===== config.mk =====
export PLATFORM = asap7
export DESIGN_NAME = move_sequencer
export DESIGN_NICKNAME = d
export VERILOG_FILES = /design/src/rtl/maze_pkg.sv /design/src/rtl/tick_gen.sv /design/src/rtl/move_sequencer.sv
export SDC_FILE = /design/constraint.sdc
export NUM_CORES = 1
export LEC_CHECK = 0
export BUFFER_PORTS_ARGS = -buffer_cell BUFx2_ASAP7_75t_R
export CAP_MARGIN = 10
export CORE_MARGIN = 3
export CORE_UTILIZATION = 35
export CORNER = TC
export DETAILED_ROUTE_END_ITERATION = 7
export PLACE_DENSITY_LB_ADDON = 0.25
export RECOVER_POWER = 50
export SLEW_MARGIN = 20
export SYNTH_ARGS = -nofsm -noshare
export SYNTH_HDL_FRONTEND = slang
export SYNTH_SLANG_ARGS = --single-unit

===== constraint.sdc =====
# times in ps, capacitances in fF
create_clock -name clk -period 660 [get_ports clk]
set_clock_uncertainty 15 [all_clocks]
set_input_delay 33 -clock clk [delete_from_list [all_inputs] [get_ports clk]]
set_output_delay 33 -clock clk [all_outputs]
set_load 0.5 [all_outputs]

===== src/rtl/maze_pkg.sv =====
// Shared definitions for the maze player datapath: direction encodings,
// default grid geometry, datapath widths and the move sequencer state set.
package maze_pkg;

    // One-hot direction requests; bit index doubles as the direction index.
    localparam logic [3:0] DIR_XP = 4'b0001;
    localparam logic [3:0] DIR_YP = 4'b0010;
    localparam logic [3:0] DIR_YM = 4'b0100;
    localparam logic [3:0] DIR_XM = 4'b1000;

    localparam int DEF_GRID_W = 48;
    localparam int DEF_GRID_H = 48;
    localparam int ADDR_W     = 12;
    localparam int POS_W      = 10;

    typedef enum logic [2:0] {
        ST_IDLE  = 3'd0,
        ST_WAIT  = 3'd1,
        ST_CHECK = 3'd2,
        ST_DRAW  = 3'd3,
        ST_WON   = 3'd4
    } state_t;

endpackage


===== src/rtl/tick_gen.sv =====
// Free-running movement-tick divider: counts 0..TICK_DIV-1 and raises tick
// for exactly the cycle the count sits at TICK_DIV-1.
module tick_gen #(
    parameter int TICK_DIV = 5000000
) (
    input  logic clk,
    input  logic rst,
    output logic tick
);

    localparam int CNT_W = (TICK_DIV > 1) ? $clog2(TICK_DIV) : 1;

    logic [CNT_W-1:0] count_reg;
    logic [CNT_W-1:0] count_next;

    assign tick = (count_reg == CNT_W'(TICK_DIV - 1));

    // Wrap to zero on the tick cycle, otherwise count up.
    always_comb begin
        count_next = tick ? '0 : count_reg + CNT_W'(1);
    end

    // Counter register, cleared immediately by reset.
    always_ff @(posedge clk or posedge rst) begin
        if (rst) begin
            count_reg <= '0;
        end else begin
            count_reg <= count_next;
        end
    end

endmodule


===== src/rtl/move_sequencer.sv =====
// Game-step controller: on each movement tick it validates a one-hot move,
// looks up the target cell in the wall RAM, commits the move when the cell
// is open, hands a redraw request to the renderer and latches a win when the
// goal cell is reached.
module move_sequencer
    import maze_pkg::*;
#(
    parameter int TICK_DIV = 5000000,
    parameter int GRID_W   = DEF_GRID_W,
    parameter int GRID_H   = DEF_GRID_H,
    parameter int START_X  = 1,
    parameter int START_Y  = 2,
    parameter int GOAL_X   = 46,
    parameter int GOAL_Y   = 45,
    parameter int RAM_LAT  = 1
) (
    input  logic        clk,
    input  logic        rst,
    input  logic        en,
    input  logic [3:0]  mov,
    output logic        rd_en,
    output logic [11:0] rd_addr,
    input  logic        rd_data,
    output logic [9:0]  x_pos,
    output logic [9:0]  y_pos,
    output logic [9:0]  x_prev,
    output logic [9:0]  y_prev,
    output logic        draw_req,
    input  logic        draw_ack,
    output logic        busy,
    output logic        win
);

    // RAM_LAT is limited to 1..3, so a 2-bit wait counter is enough.
    localparam int WAIT_W = 2;

    logic tick;

    state_t state_reg;
    state_t state_next;

    logic [POS_W-1:0]  x_pos_reg,  x_pos_next;
    logic [POS_W-1:0]  y_pos_reg,  y_pos_next;
    logic [POS_W-1:0]  x_prev_reg, x_prev_next;
    logic [POS_W-1:0]  y_prev_reg, y_prev_next;
    logic [POS_W-1:0]  cand_x_reg, cand_x_next;
    logic [POS_W-1:0]  cand_y_reg, cand_y_next;
    logic [ADDR_W-1:0] rd_addr_reg, rd_addr_next;
    logic [WAIT_W-1:0] wait_cnt_reg, wait_cnt_next;
    logic              rd_en_reg, rd_en_next;
    logic              draw_req_reg, draw_req_next;
    logic              win_reg, win_next;

    // Per-direction candidate cell and legality, indexed like the mov bits.
    logic [3:0]       dir_ok;
    logic [POS_W-1:0] dir_x [4];
    logic [POS_W-1:0] dir_y [4];

    logic [POS_W-1:0]  cand_x;
    logic [POS_W-1:0]  cand_y;
    logic [ADDR_W-1:0] cand_addr;
    logic              sel_ok;
    logic              mov_onehot;
    logic              move_ok;
    logic              at_goal;

    tick_gen #(
        .TICK_DIV (TICK_DIV)
    ) u_tick_gen (
        .clk  (clk),
        .rst  (rst),
        .tick (tick)
    );

    // Decrementing directions are guarded by a zero test so the candidate
    // never wraps; incrementing directions check the grid edge in 32 bits.
    genvar gi;
    generate
        for (gi = 0; gi < 4; gi++) begin : g_dir
            if (gi == 0) begin : g_xp
                assign dir_x[gi]  = x_pos_reg + 10'd1;
                assign dir_y[gi]  = y_pos_reg;
                assign dir_ok[gi] = (32'(x_pos_reg) + 32'd2) <= 32'(GRID_W);
            end else if (gi == 1) begin : g_yp
                assign dir_x[gi]  = x_pos_reg;
                assign dir_y[gi]  = y_pos_reg + 10'd1;
                assign dir_ok[gi] = (32'(y_pos_reg) + 32'd2) <= 32'(GRID_H);
            end else if (gi == 2) begin : g_ym
                assign dir_x[gi]  = x_pos_reg;
                assign dir_y[gi]  = (y_pos_reg != '0) ? y_pos_reg - 10'd1 : y_pos_reg;
                assign dir_ok[gi] = (y_pos_reg != '0);
            end else begin : g_xm
                assign dir_x[gi]  = (x_pos_reg != '0) ? x_pos_reg - 10'd1 : x_pos_reg;
                assign dir_y[gi]  = y_pos_reg;
                assign dir_ok[gi] = (x_pos_reg != '0);
            end
        end
    endgenerate

    // Pick the candidate for the requested direction; one-hot gating below
    // guarantees only a single bit contributes when the move is accepted.
    always_comb begin
        cand_x = x_pos_reg;
        cand_y = y_pos_reg;
        sel_ok = 1'b0;
        for (int i = 0; i < 4; i++) begin
            if (mov[i]) begin
                cand_x = dir_x[i];
                cand_y = dir_y[i];
                sel_ok = dir_ok[i];
            end
        end
    end

    assign mov_onehot = (mov != 4'd0) && ((mov & (mov - 4'd1)) == 4'd0);
    assign move_ok    = tick && en && mov_onehot && sel_ok;
    assign cand_addr  = ADDR_W'(cand_y) * ADDR_W'(GRID_W) + ADDR_W'(cand_x);
    assign at_goal    = (x_pos_reg == POS_W'(GOAL_X)) && (y_pos_reg == POS_W'(GOAL_Y));

    // State register; reset drops any in-flight move immediately.
    always_ff @(posedge clk or posedge rst) begin
        if (rst) begin
            state_reg <= ST_IDLE;
        end else begin
            state_reg <= state_next;
        end
    end

    // Next-state logic for one move: read, wait out RAM latency, decide, draw.
    always_comb begin
        state_next = state_reg;
        case (state_reg)
            ST_IDLE: begin
                if (move_ok) begin
                    state_next = ST_WAIT;
                end
            end
            ST_WAIT: begin
                if (wait_cnt_reg == WAIT_W'(RAM_LAT - 1)) begin
                    state_next = ST_CHECK;
                end
            end
            ST_CHECK: begin
                state_next = rd_data ? ST_IDLE : ST_DRAW;
            end
            ST_DRAW: begin
                if (draw_ack) begin
                    state_next = at_goal ? ST_WON : ST_IDLE;
                end
            end
            ST_WON: begin
                state_next = ST_WON;
            end
            default: begin
                state_next = ST_IDLE;
            end
        endcase
    end

    // Output/datapath next values: every register holds unless its state acts.
    always_comb begin
        x_pos_next    = x_pos_reg;
        y_pos_next    = y_pos_reg;
        x_prev_next   = x_prev_reg;
        y_prev_next   = y_prev_reg;
        cand_x_next   = cand_x_reg;
        cand_y_next   = cand_y_reg;
        rd_addr_next  = rd_addr_reg;
        wait_cnt_next = '0;
        rd_en_next    = 1'b0;
        draw_req_next = draw_req_reg;
        win_next      = win_reg;
        case (state_reg)
            ST_IDLE: begin
                if (move_ok) begin
                    rd_en_next   = 1'b1;
                    rd_addr_next = cand_addr;
                    cand_x_next  = cand_x;
                    cand_y_next  = cand_y;
                end
            end
            ST_WAIT: begin
                wait_cnt_next = wait_cnt_reg + WAIT_W'(1);
            end
            ST_CHECK: begin
                if (!rd_data) begin
                    x_prev_next   = x_pos_reg;
                    y_prev_next   = y_pos_reg;
                    x_pos_next    = cand_x_reg;
                    y_pos_next    = cand_y_reg;
                    draw_req_next = 1'b1;
                end
            end
            ST_DRAW: begin
                if (draw_ack) begin
                    draw_req_next = 1'b0;
                    if (at_goal) begin
                        win_next = 1'b1;
                    end
                end
            end
            default: begin
            end
        endcase
    end

    // Datapath registers with asynchronous return to the start cell.
    always_ff @(posedge clk or posedge rst) begin
        if (rst) begin
            x_pos_reg    <= POS_W'(START_X);
            y_pos_reg    <= POS_W'(START_Y);
            x_prev_reg   <= POS_W'(START_X);
            y_prev_reg   <= POS_W'(START_Y);
            cand_x_reg   <= POS_W'(START_X);
            cand_y_reg   <= POS_W'(START_Y);
            rd_addr_reg  <= '0;
            wait_cnt_reg <= '0;
            rd_en_reg    <= 1'b0;
            draw_req_reg <= 1'b0;
            win_reg      <= 1'b0;
        end else begin
            x_pos_reg    <= x_pos_next;
            y_pos_reg    <= y_pos_next;
            x_prev_reg   <= x_prev_next;
            y_prev_reg   <= y_prev_next;
            cand_x_reg   <= cand_x_next;
            cand_y_reg   <= cand_y_next;
            rd_addr_reg  <= rd_addr_next;
            wait_cnt_reg <= wait_cnt_next;
            rd_en_reg    <= rd_en_next;
            draw_req_reg <= draw_req_next;
            win_reg      <= win_next;
        end
    end

    assign rd_en    = rd_en_reg;
    assign rd_addr  = rd_addr_reg;
    assign x_pos    = x_pos_reg;
    assign y_pos    = y_pos_reg;
    assign x_prev   = x_prev_reg;
    assign y_prev   = y_prev_reg;
    assign draw_req = draw_req_reg;
    assign win      = win_reg;
    assign busy     = (state_reg != ST_IDLE);

endmodule


==> results.md, run 1 <==
- Status: finished, violations left
- Failing checks: slew limit
- Die H: 21.53 um
- Worst-path clk slew: 31 ps
- Final Util: 0.4170
- Initial DRC Count: 147
- Port buffer count: 64
- Synth area leader: DFFASRHQNx1
- M3 Usage GRT: 0.09299
- Min Tclk post-route: 598.5 ps
- Worst setup SP type: flip-flop
- WHS Endpoint: draw_req
- Global-route wire length before repair: 2897 um
- M4 wire len: 173 um
- Relative slew margins: -0.3307
- Drt first pass iters: 3
- Crit path DAT: 635 ps
- Max incr delay on CP: 82 ps
- Largest net degree at the start of global routing: 56
- WP buf/inv: 0
- Leak: 85.25 nW
- Critical Path RT: 696 ps
- Power density cells: 2429 nW/um2
- Synthesized instance count: 597
- Hold Fails Final Rpt: 0
- Netlist Area Pre-Place: 84.42 um2
- CTS resizes: 0
- FF+latch count, synth: 100
- Die area: 463.5 um2
- Max Buffers Root-to-Sink: 2
- Global-route track usage on M4: 0.01452
- Max frequency: 1.671 GHz
- Core area: 234.3 um2
- Setup Fix Bufs, Post-CTS: 0
- RSZ-0062 raised after global routing: no
- P&R area growth vs syn: 15.75%
- Clock sinks: 100
- Vias in the first global route: 5197
- Top cell type's share of synthesized area: 0.4491
- CP most frequent cell: AO21x1
- FF-to-FF path depth: 16
- Std cell rows: 56
- Commonest cells in the netlist: DFFASRHQNx1, INVx1, OA21x2
- CTS Hold Buffers Added: 6
- RR Endpoint: rd_addr[11]
- CP delay by family, top: simple AND/OR/NAND/NOR gates
- R2R setup slack: 61 ps
- Ant. Diodes: 0
- Synth unique cells: 31
- Largest register FFs: 23
- Ys async rst share: 1.000
- Kind of critical path: flip-flop to flip-flop
- All-Layer GR Usage: 0.04914
- Routed length on M3: 884 um
- Register area share after synthesis: 0.4491
- Leading post-synthesis cells by cell area: DFFASRHQNx1, OA21x2, NAND2x1
- Fin nets: 770
- WL final: 1874 um
- VDD IR max: 0.0009817 V
- Worst slew pin tran: 425.8 ps
- Max cap viols: 0
- Avg WL per Cell: 2.147 um
- Die X: 21.53 um
- Mean number of vias per cell: 6.556
- Most used routing layer: M2
- Initial core utilization: 0.3603
- Vias: 5723
- DRC: 0
- Hold path cells: 5
- Endpoints failing setup: 0
- CP max FO: 6
- H-tree levels: 3
- Wl on M2: 754 um
- Worst Hold Class: primary input to flip-flop
- Share of cells above drive strength 1: 0.3390
- CTS root buf: BUFx4
- Syn avg cell area: 0.1414 um2
- Fin Setup TNS: 0 ps
- Period utilization: 0.9069
- Count leader, synth: DFFASRHQNx1
- Remaining antenna violation count: 0
- TritonCTS buffer count: 9
- CP Cell Sequence: AND4x1 -> AND4x1 -> NOR2x1 -> AND2x2 -> AO21x1 -> AND3x1 -> XNOR2x2 -> NAND2x1 -> FAx1 -> AND3x1 -> OA22x2 -> AO21x1 -> OA221x2 -> OA21x2 -> XNOR2x2 -> AO21x1
- Final Slew Violations: 47
- Crit-path slowest cell: DFFASRHQNx1
- M2 usage: 0.1164
- GPL Wtd Cong: 0.5549
- Hold wc startpoint: rd_data
- I/O pins: 65
- Clock Latency Late Sink: 68 ps
- Remaining Overflow, GRT: 0
- Top_reg_cell synth: DFFASRHQNx1
- CP endpoint kind: flip-flop
- Post-DP HPWL: 1438 um
- Fillers: 1209
- CTS tree: done
- R2R Path Start: x_pos[7]
- Yosys warns: 1
[layout make-up]
type                       count  area (um2)  area share
multi-input combinational    382       40.55      0.4150
sequential                   100       37.91      0.3879
timing repair buffer          81       6.051     0.06192
tie                          100       4.374     0.04476
inverter                      82       3.587     0.03671
tap                          112       3.266     0.03342
clock buffer                  13       1.677     0.01716
clock inverter                 3      0.3062    0.003133
[stage by stage]
stage          hold slack, ps  worst slack [ps]  area (um2)  cells  power, mW
5_1_grt                 2.122             38.84       97.72    873     0.2464
4_1_cts                0.6436             60.87       97.82    873     0.2396
3_3_place_gp            41.86             70.99       95.40    851     0.1281
6_report                5.036             61.47       97.72    873     0.2373
2_1_floorplan           24.30             99.23       88.75    696     0.1254
3_5_place_dp            43.85             67.95       95.40    851     0.1281
[logic make-up after synthesis]
| family | after synthesis | synth area share |
|---|---|---|
| adders and majority gates | 8 | 0.01675 |
| xor gates and xnor gates | 44 | 0.08377 |
| AOI/OAI and AO/OA | 138 | 0.1751 |
| DFF | 100 | 0.4491 |
| other | 1 | 0.0005181 |
| buffers and inverters | 114 | 0.07012 |
| and+or+nand+nor | 192 | 0.2047 |
[power breakdown]
| part | internal (mW) | switching [mW] | total, mW |
|---|---|---|---|
| logic | 0.00456 | 0.0128 | 0.0174 |
| clock network | 0.0502 | 0.0623 | 0.113 |
| registers | 0.107 | 0 | 0.107 |
| total | 0.162 | 0.0751 | 0.237 |
[tightest hold or removal path, delay by kind of cell]
| family | cells | cell delay, ps |
|---|---|---|
| AND/OR/NAND/NOR | 1 | 15 |
| AO/OA/AOI/OAI | 2 | 26 |
| buffers and inverters | 2 | 31 |
[metal layers]
layer  share of wire  vias to the layer above
M7                 0                        -
M6                 0                        0
M5             0.033                        0
M4             0.092                       51
M3              0.47                      304
M2              0.40                     3210
M1                 -                     2158
[placed cells by master (no fill, tap or decap), drive strengths merged, types with 5 or more instances in the layout]
cell	netlist	routed
AND2	23	23
AND3	27	27
AND4	13	13
AO21	22	22
AOI21	7	7
BUF	32	94
DFFASRHQN	100	100
FA	5	5
INV	82	85
NAND2	68	68
NOR2	18	18
OA21	72	72
OA211	5	5
OAI21	17	17
OR2	12	12
OR3	19	19
TIEHI	1	100
XNOR2	34	34
XOR2	10	10
[worst max path at each step]
stage,cells after the start,start,to
3_3_place_gp,16,x_pos[7],rd_addr[11]
5_1_grt,16,x_pos[7],rd_addr[11]
4_1_cts,16,x_pos[7],rd_addr[11]
3_5_place_dp,16,x_pos[7],rd_addr[11]
6_report,16,x_pos[7],rd_addr[11]
2_1_floorplan,16,x_pos[7],rd_addr[11]
Power figures use the tool's default switching activity.
==> inputs of run 2 (changes only) <==
CORE_ASPECT_RATIO = 1.25   (was not set)
==> results.md, run 2 (synthesized netlist as in run 1, its figures left out) <==
- Status: finished, violations left
- Failing checks: capacitance limit, slew limit
- Pre-CTS WS: 58.29 ps
- CTS Hold Buffers Added: 5
- Inst Count DP: 861
- Switching pwr: 0.07842 mW
- Post-DP HPWL: 1437 um
- Storage cell area: 37.91 um2
- Tot Pwr: 0.2373 mW
- R2R setup slack: 53 ps
- Die H: 23.36 um
- Global-route wire length before repair: 2942 um
- Die X: 19.89 um
- TritonCTS buffer count: 9
- Final Util: 0.4171
- Worst setup SP type: flip-flop
- Period utilization: 0.9190
- All-Layer GR Usage: 0.04997
- Relative slew margins: -0.5863
- RSZ-0062 raised after global routing: no
- CP max FO: 6
- Fillers: 1196
- Routed length on M3: 939 um
- Clock Latency Late Sink: 70 ps
- Max cap viols: 1
- CTS tree: done
- Wl on M2: 691 um
- Max frequency: 1.649 GHz
- GPL Wtd Cong: 0.5669
- Std cell rows: 63
- Crit path DAT: 645 ps
- Multi-input gate area: 40.55 um2
- Share of cells above drive strength 1: 0.3355
- Combinational Power Share: 0.074
- Drt first pass iters: 4
- P&R area growth vs syn: 16.18%
- Avg WL per Cell: 2.126 um
- Vias in the first global route: 5341
- Endpoints failing setup: 0
- Max Buffers Root-to-Sink: 2
- Power density cells: 2419 nW/um2
- DRC: 0
- WL final: 1877 um
- Ant. Diodes: 0
- Die area: 464.7 um2
- Net Sw Frac: 0.3305
- Remaining antenna violation count: 0
- Vias: 5676
- Crit path setup slack, layout: 53.45 ps
- Fin Setup TNS: 0 ps
- Worst Hold Class: primary input to flip-flop
- CTS resizes: 0
- Leak: 84.81 nW
- Worst slew pin tran: 507.6 ps
- H-tree levels: 3
- Largest register FFs: 23
- Clk pwr share: 0.474
- Fin nets: 766
- Clock sinks: 100
- CP Cell Sequence: AND4x1 -> AND4x1 -> NOR2x1 -> AND2x2 -> AO21x1 -> AND3x1 -> XNOR2x2 -> NAND2x1 -> FAx1 -> AND3x1 -> OA22x2 -> AO21x1 -> OA221x2 -> OA21x2 -> XNOR2x2 -> AO21x1
- Internal power: 0.1588 mW
- Core area: 235.1 um2
- Final Slew Violations: 57
- Mean number of vias per cell: 6.428
- Port buffer count: 64
- Critical Path RT: 699 ps
- Setup Fix Bufs, Post-CTS: 0
- Seq pwr share: 0.452
- Max incr delay on CP: 82 ps
- Min Tclk post-route: 606.6 ps
- Initial core utilization: 0.3590
- CTS root buf: BUFx4
- I/O pins: 65
- CP most frequent cell: AO21x1
- CP endpoint kind: flip-flop
- Initial DRC Count: 111
- Kind of critical path: flip-flop to flip-flop
- Most frequent cells in the layout: DFFASRHQNx1, TIEHIx1, INVx1
- Crit-path slowest cell: DFFASRHQNx1
- Remaining Overflow, GRT: 0
- Non-Filler Instances: 883
- Worst-path clk slew: 31 ps
- VDD IR max: 0.001320 V
- Hold Fails Final Rpt: 0
- Largest net degree at the start of global routing: 82
- M4 wire len: 173 um
[run 2: worst paths after layout]
| kind | startpoint | endpoint | cells after the start |
|---|---|---|---|
| max reg2reg | x_pos[7] | rd_addr[11] | 16 |
| max | x_pos[7] | rd_addr[11] | 16 |
| min in group asynchronous | rst | y_prev[8] | 4 |
| min | rd_data | draw_req | 5 |
| max in group asynchronous | rst | u_tick_gen.count_reg[0] | 5 |
| min reg2reg | cand_y_reg[9] | cand_y_reg[9] | 1 |
[run 2: stage by stage]
step	hold WS [ps]	instance area [um2]
global route	0.2015	98.08
global placement	41.85	95.51
CTS	0.8994	98.05
floorplan	24.30	88.75
finish	3.743	98.08
detailed placement	43.44	95.51
[run 2: metal layers]
| layer | global-route usage | share of wire | up-vias |
|---|---|---|---|
| M7 | 0 | 0 | - |
| M3 | 0.1008 | 0.50 | 263 |
| M5 | 0.01535 | 0.039 | 0 |
| M4 | 0.02236 | 0.092 | 47 |
| M6 | 0 | 0 | 0 |
| M2 | 0.1047 | 0.37 | 3217 |
| M1 | - | - | 2149 |
[run 2: cell type report]
type | instances | share of cell area
tie | 100 | 0.04460
tap | 126 | 0.03746
timing repair buffer | 77 | 0.05931
multi-input combinational | 382 | 0.4134
clock buffer | 12 | 0.01531
sequential | 100 | 0.3865
inverter | 82 | 0.03657
clock inverter | 4 | 0.006838
[run 2: critical path: cells and delay by family (launching register included)]
kind | cells | cell delay (ps)
simple gates | 7 | 220
compound gates | 6 | 170
flops | 1 | 82
xor+xnor | 2 | 60
fa+ha+maj | 1 | 40
[run 2: power by group through the flow]
| stage | combinational [mW] | clock, mW | sequential, mW |
|---|---|---|---|
| 2_1_floorplan | 0.0140 | 0 | 0.111 |
| 3_3_place_gp | 0.0168 | 0 | 0.111 |
| 3_5_place_dp | 0.0169 | 0 | 0.111 |
| 4_1_cts | 0.0175 | 0.115 | 0.107 |
| 5_1_grt | 0.0188 | 0.120 | 0.107 |
| 6_report | 0.0175 | 0.112 | 0.107 |
==> inputs of run 3 (changes only) <==
CELL_PAD_IN_SITES_DETAIL_PLACEMENT = 0   (was not set)
CELL_PAD_IN_SITES_GLOBAL_PLACEMENT = 1   (was not set)
==> results.md, run 3 (synthesized netlist as in run 1, its figures left out) <==
- CP endpoint kind: flip-flop
- Share of cells above drive strength 1: 0.3382
- Endpoints failing setup: 0
- Drt first pass iters: 4
- P&R area growth vs syn: 15.92%
- CTS root buf: BUFx4
- CTS tree: done
- TritonCTS buffer count: 9
- Die X: 19.89 um
- Vias: 5853
- DRC: 0
- Hold Fails Final Rpt: 0
- Mean number of vias per cell: 6.606
- WL final: 2010 um
- R2R Path Start: x_pos[7]
- Fin Setup TNS: 0 ps
- Largest net degree at the start of global routing: 81
- Period utilization: 0.9222
- Initial core utilization: 0.3590
- RSZ-0062 raised after global routing: no
- I/O pins: 65
- Fin nets: 769
- Leak: 84.77 nW
- All-Layer GR Usage: 0.05241
- Worst slew pin tran: 518.0 ps
- Relative slew margins: -0.6187
- Max Buffers Root-to-Sink: 2
- Max cap viols: 1
- Most frequent cells in the layout: DFFASRHQNx1, TIEHIx1, INVx1
- Non-Filler Instances: 886
- VDD IR max: 0.001125 V
- Vias in the first global route: 5322
- Power density cells: 2348 nW/um2
- Inst Count DP: 863
- Port buffer count: 64
- Worst-path clk slew: 30 ps
- Die H: 23.36 um
- Avg WL per Cell: 2.269 um
- H-tree levels: 3
- Ant. Diodes: 0
- Setup Fix Bufs, Post-CTS: 0
- Remaining antenna violation count: 0
- GPL Wtd Cong: 0.5351
- Clock sinks: 100
- Fillers: 1204
- Final Slew Violations: 54
- Die area: 464.7 um2
- Initial DRC Count: 107
- Failing checks: capacitance limit, slew limit
- Global-route wire length before repair: 3032 um
- Post-DP HPWL: 1518 um
- Critical Path RT: 696 ps
- Worst Setup SP: x_pos[7]
- Worst setup SP type: flip-flop
- Std cell rows: 63
- Clock Latency Late Sink: 68 ps
- Hold wc startpoint: rd_data
- Kind of critical path: flip-flop to flip-flop
- Status: finished, violations left
- Max frequency: 1.643 GHz
- Min Tclk post-route: 608.7 ps
- Remaining Overflow, GRT: 0
- Crit path DAT: 645 ps
- Core area: 235.1 um2
- CP max FO: 6
- Largest register FFs: 23
- Worst Hold Class: primary input to flip-flop
-- run 3: timing repair --
| action | 4_1_cts | 5_1_grt |
|---|---|---|
| endpoints found under the hold margin | 53 | 8 |
| gates resized for setup | 0 | 0 |
| hold buffers | 6 | 1 |
-- run 3: metrics by stage --
stage / instance area, um2 / power, mW / util / worst slack [ps] / hold slack, ps
floorplan: 88.75 / 0.1254 / - / 99.23 / 24.30
global placement: 95.69 / 0.1281 / 0.4069 / 71.04 / 42.20
detailed placement: 95.69 / 0.1282 / 0.4069 / 62.74 / 43.76
CTS: 97.89 / 0.2320 / 0.4163 / 55.56 / 1.086
global route: 97.86 / 0.2384 / 0.4162 / 34.43 / 1.403
finish: 97.86 / 0.2298 / 0.4162 / 51.35 / 3.983
-- run 3: path summary, 6_finish.rpt --
check	endpoint	slack, ps	depth (start not counted)
setup / recovery	rd_addr[11]	51	16
hold reg to reg	cand_y_reg[9]	42	1
min in group asynchronous	draw_req	95	4
setup reg to reg	rd_addr[11]	51	16
hold / removal	draw_req	4	5
max in group asynchronous	x_prev[0]	243	5
-- run 3: per-layer routing --
metal	vias to the layer above	global-route usage	routed length [um]
M7	-	0	0
M6	0	0	0
M5	0	0.01630	73
M4	50	0.02362	185
M3	271	0.1078	1016
M2	3375	0.1071	735
M1	2157	-	-
-- run 3: layout make-up --
cell class / instances / area [um2] / area share
clock buffer: 12 / 1.400 / 0.01430
clock inverter: 4 / 0.3645 / 0.003725
inverter: 82 / 3.587 / 0.03665
multi-input combinational: 382 / 40.55 / 0.4143
sequential: 100 / 37.91 / 0.3874
tap: 126 / 3.674 / 0.03754
tie: 100 / 4.374 / 0.04470
timing repair buffer: 80 / 6.007 / 0.06138
-- run 3: critical path: stages (launching register included) --
cell         delay, ps
DFFASRHQNx1         82
AND4x1              58
AND4x1              41
NOR2x1              24
AND2x2              33
AO21x1              27
AND3x1              20
XNOR2x2             31
NAND2x1             19
FAx1                39
AND3x1              29
OA22x2              26
AO21x1              30
OA221x2             40
OA21x2              28
XNOR2x2             29
AO21x1              18
-- run 3: power by group --
| group | internal [mW] | switching, mW |
|---|---|---|
| sequential | 0.107 | 0 |
| clock | 0.0421 | 0.0626 |
| combinational | 0.00464 | 0.0129 |
| total | 0.154 | 0.0755 |
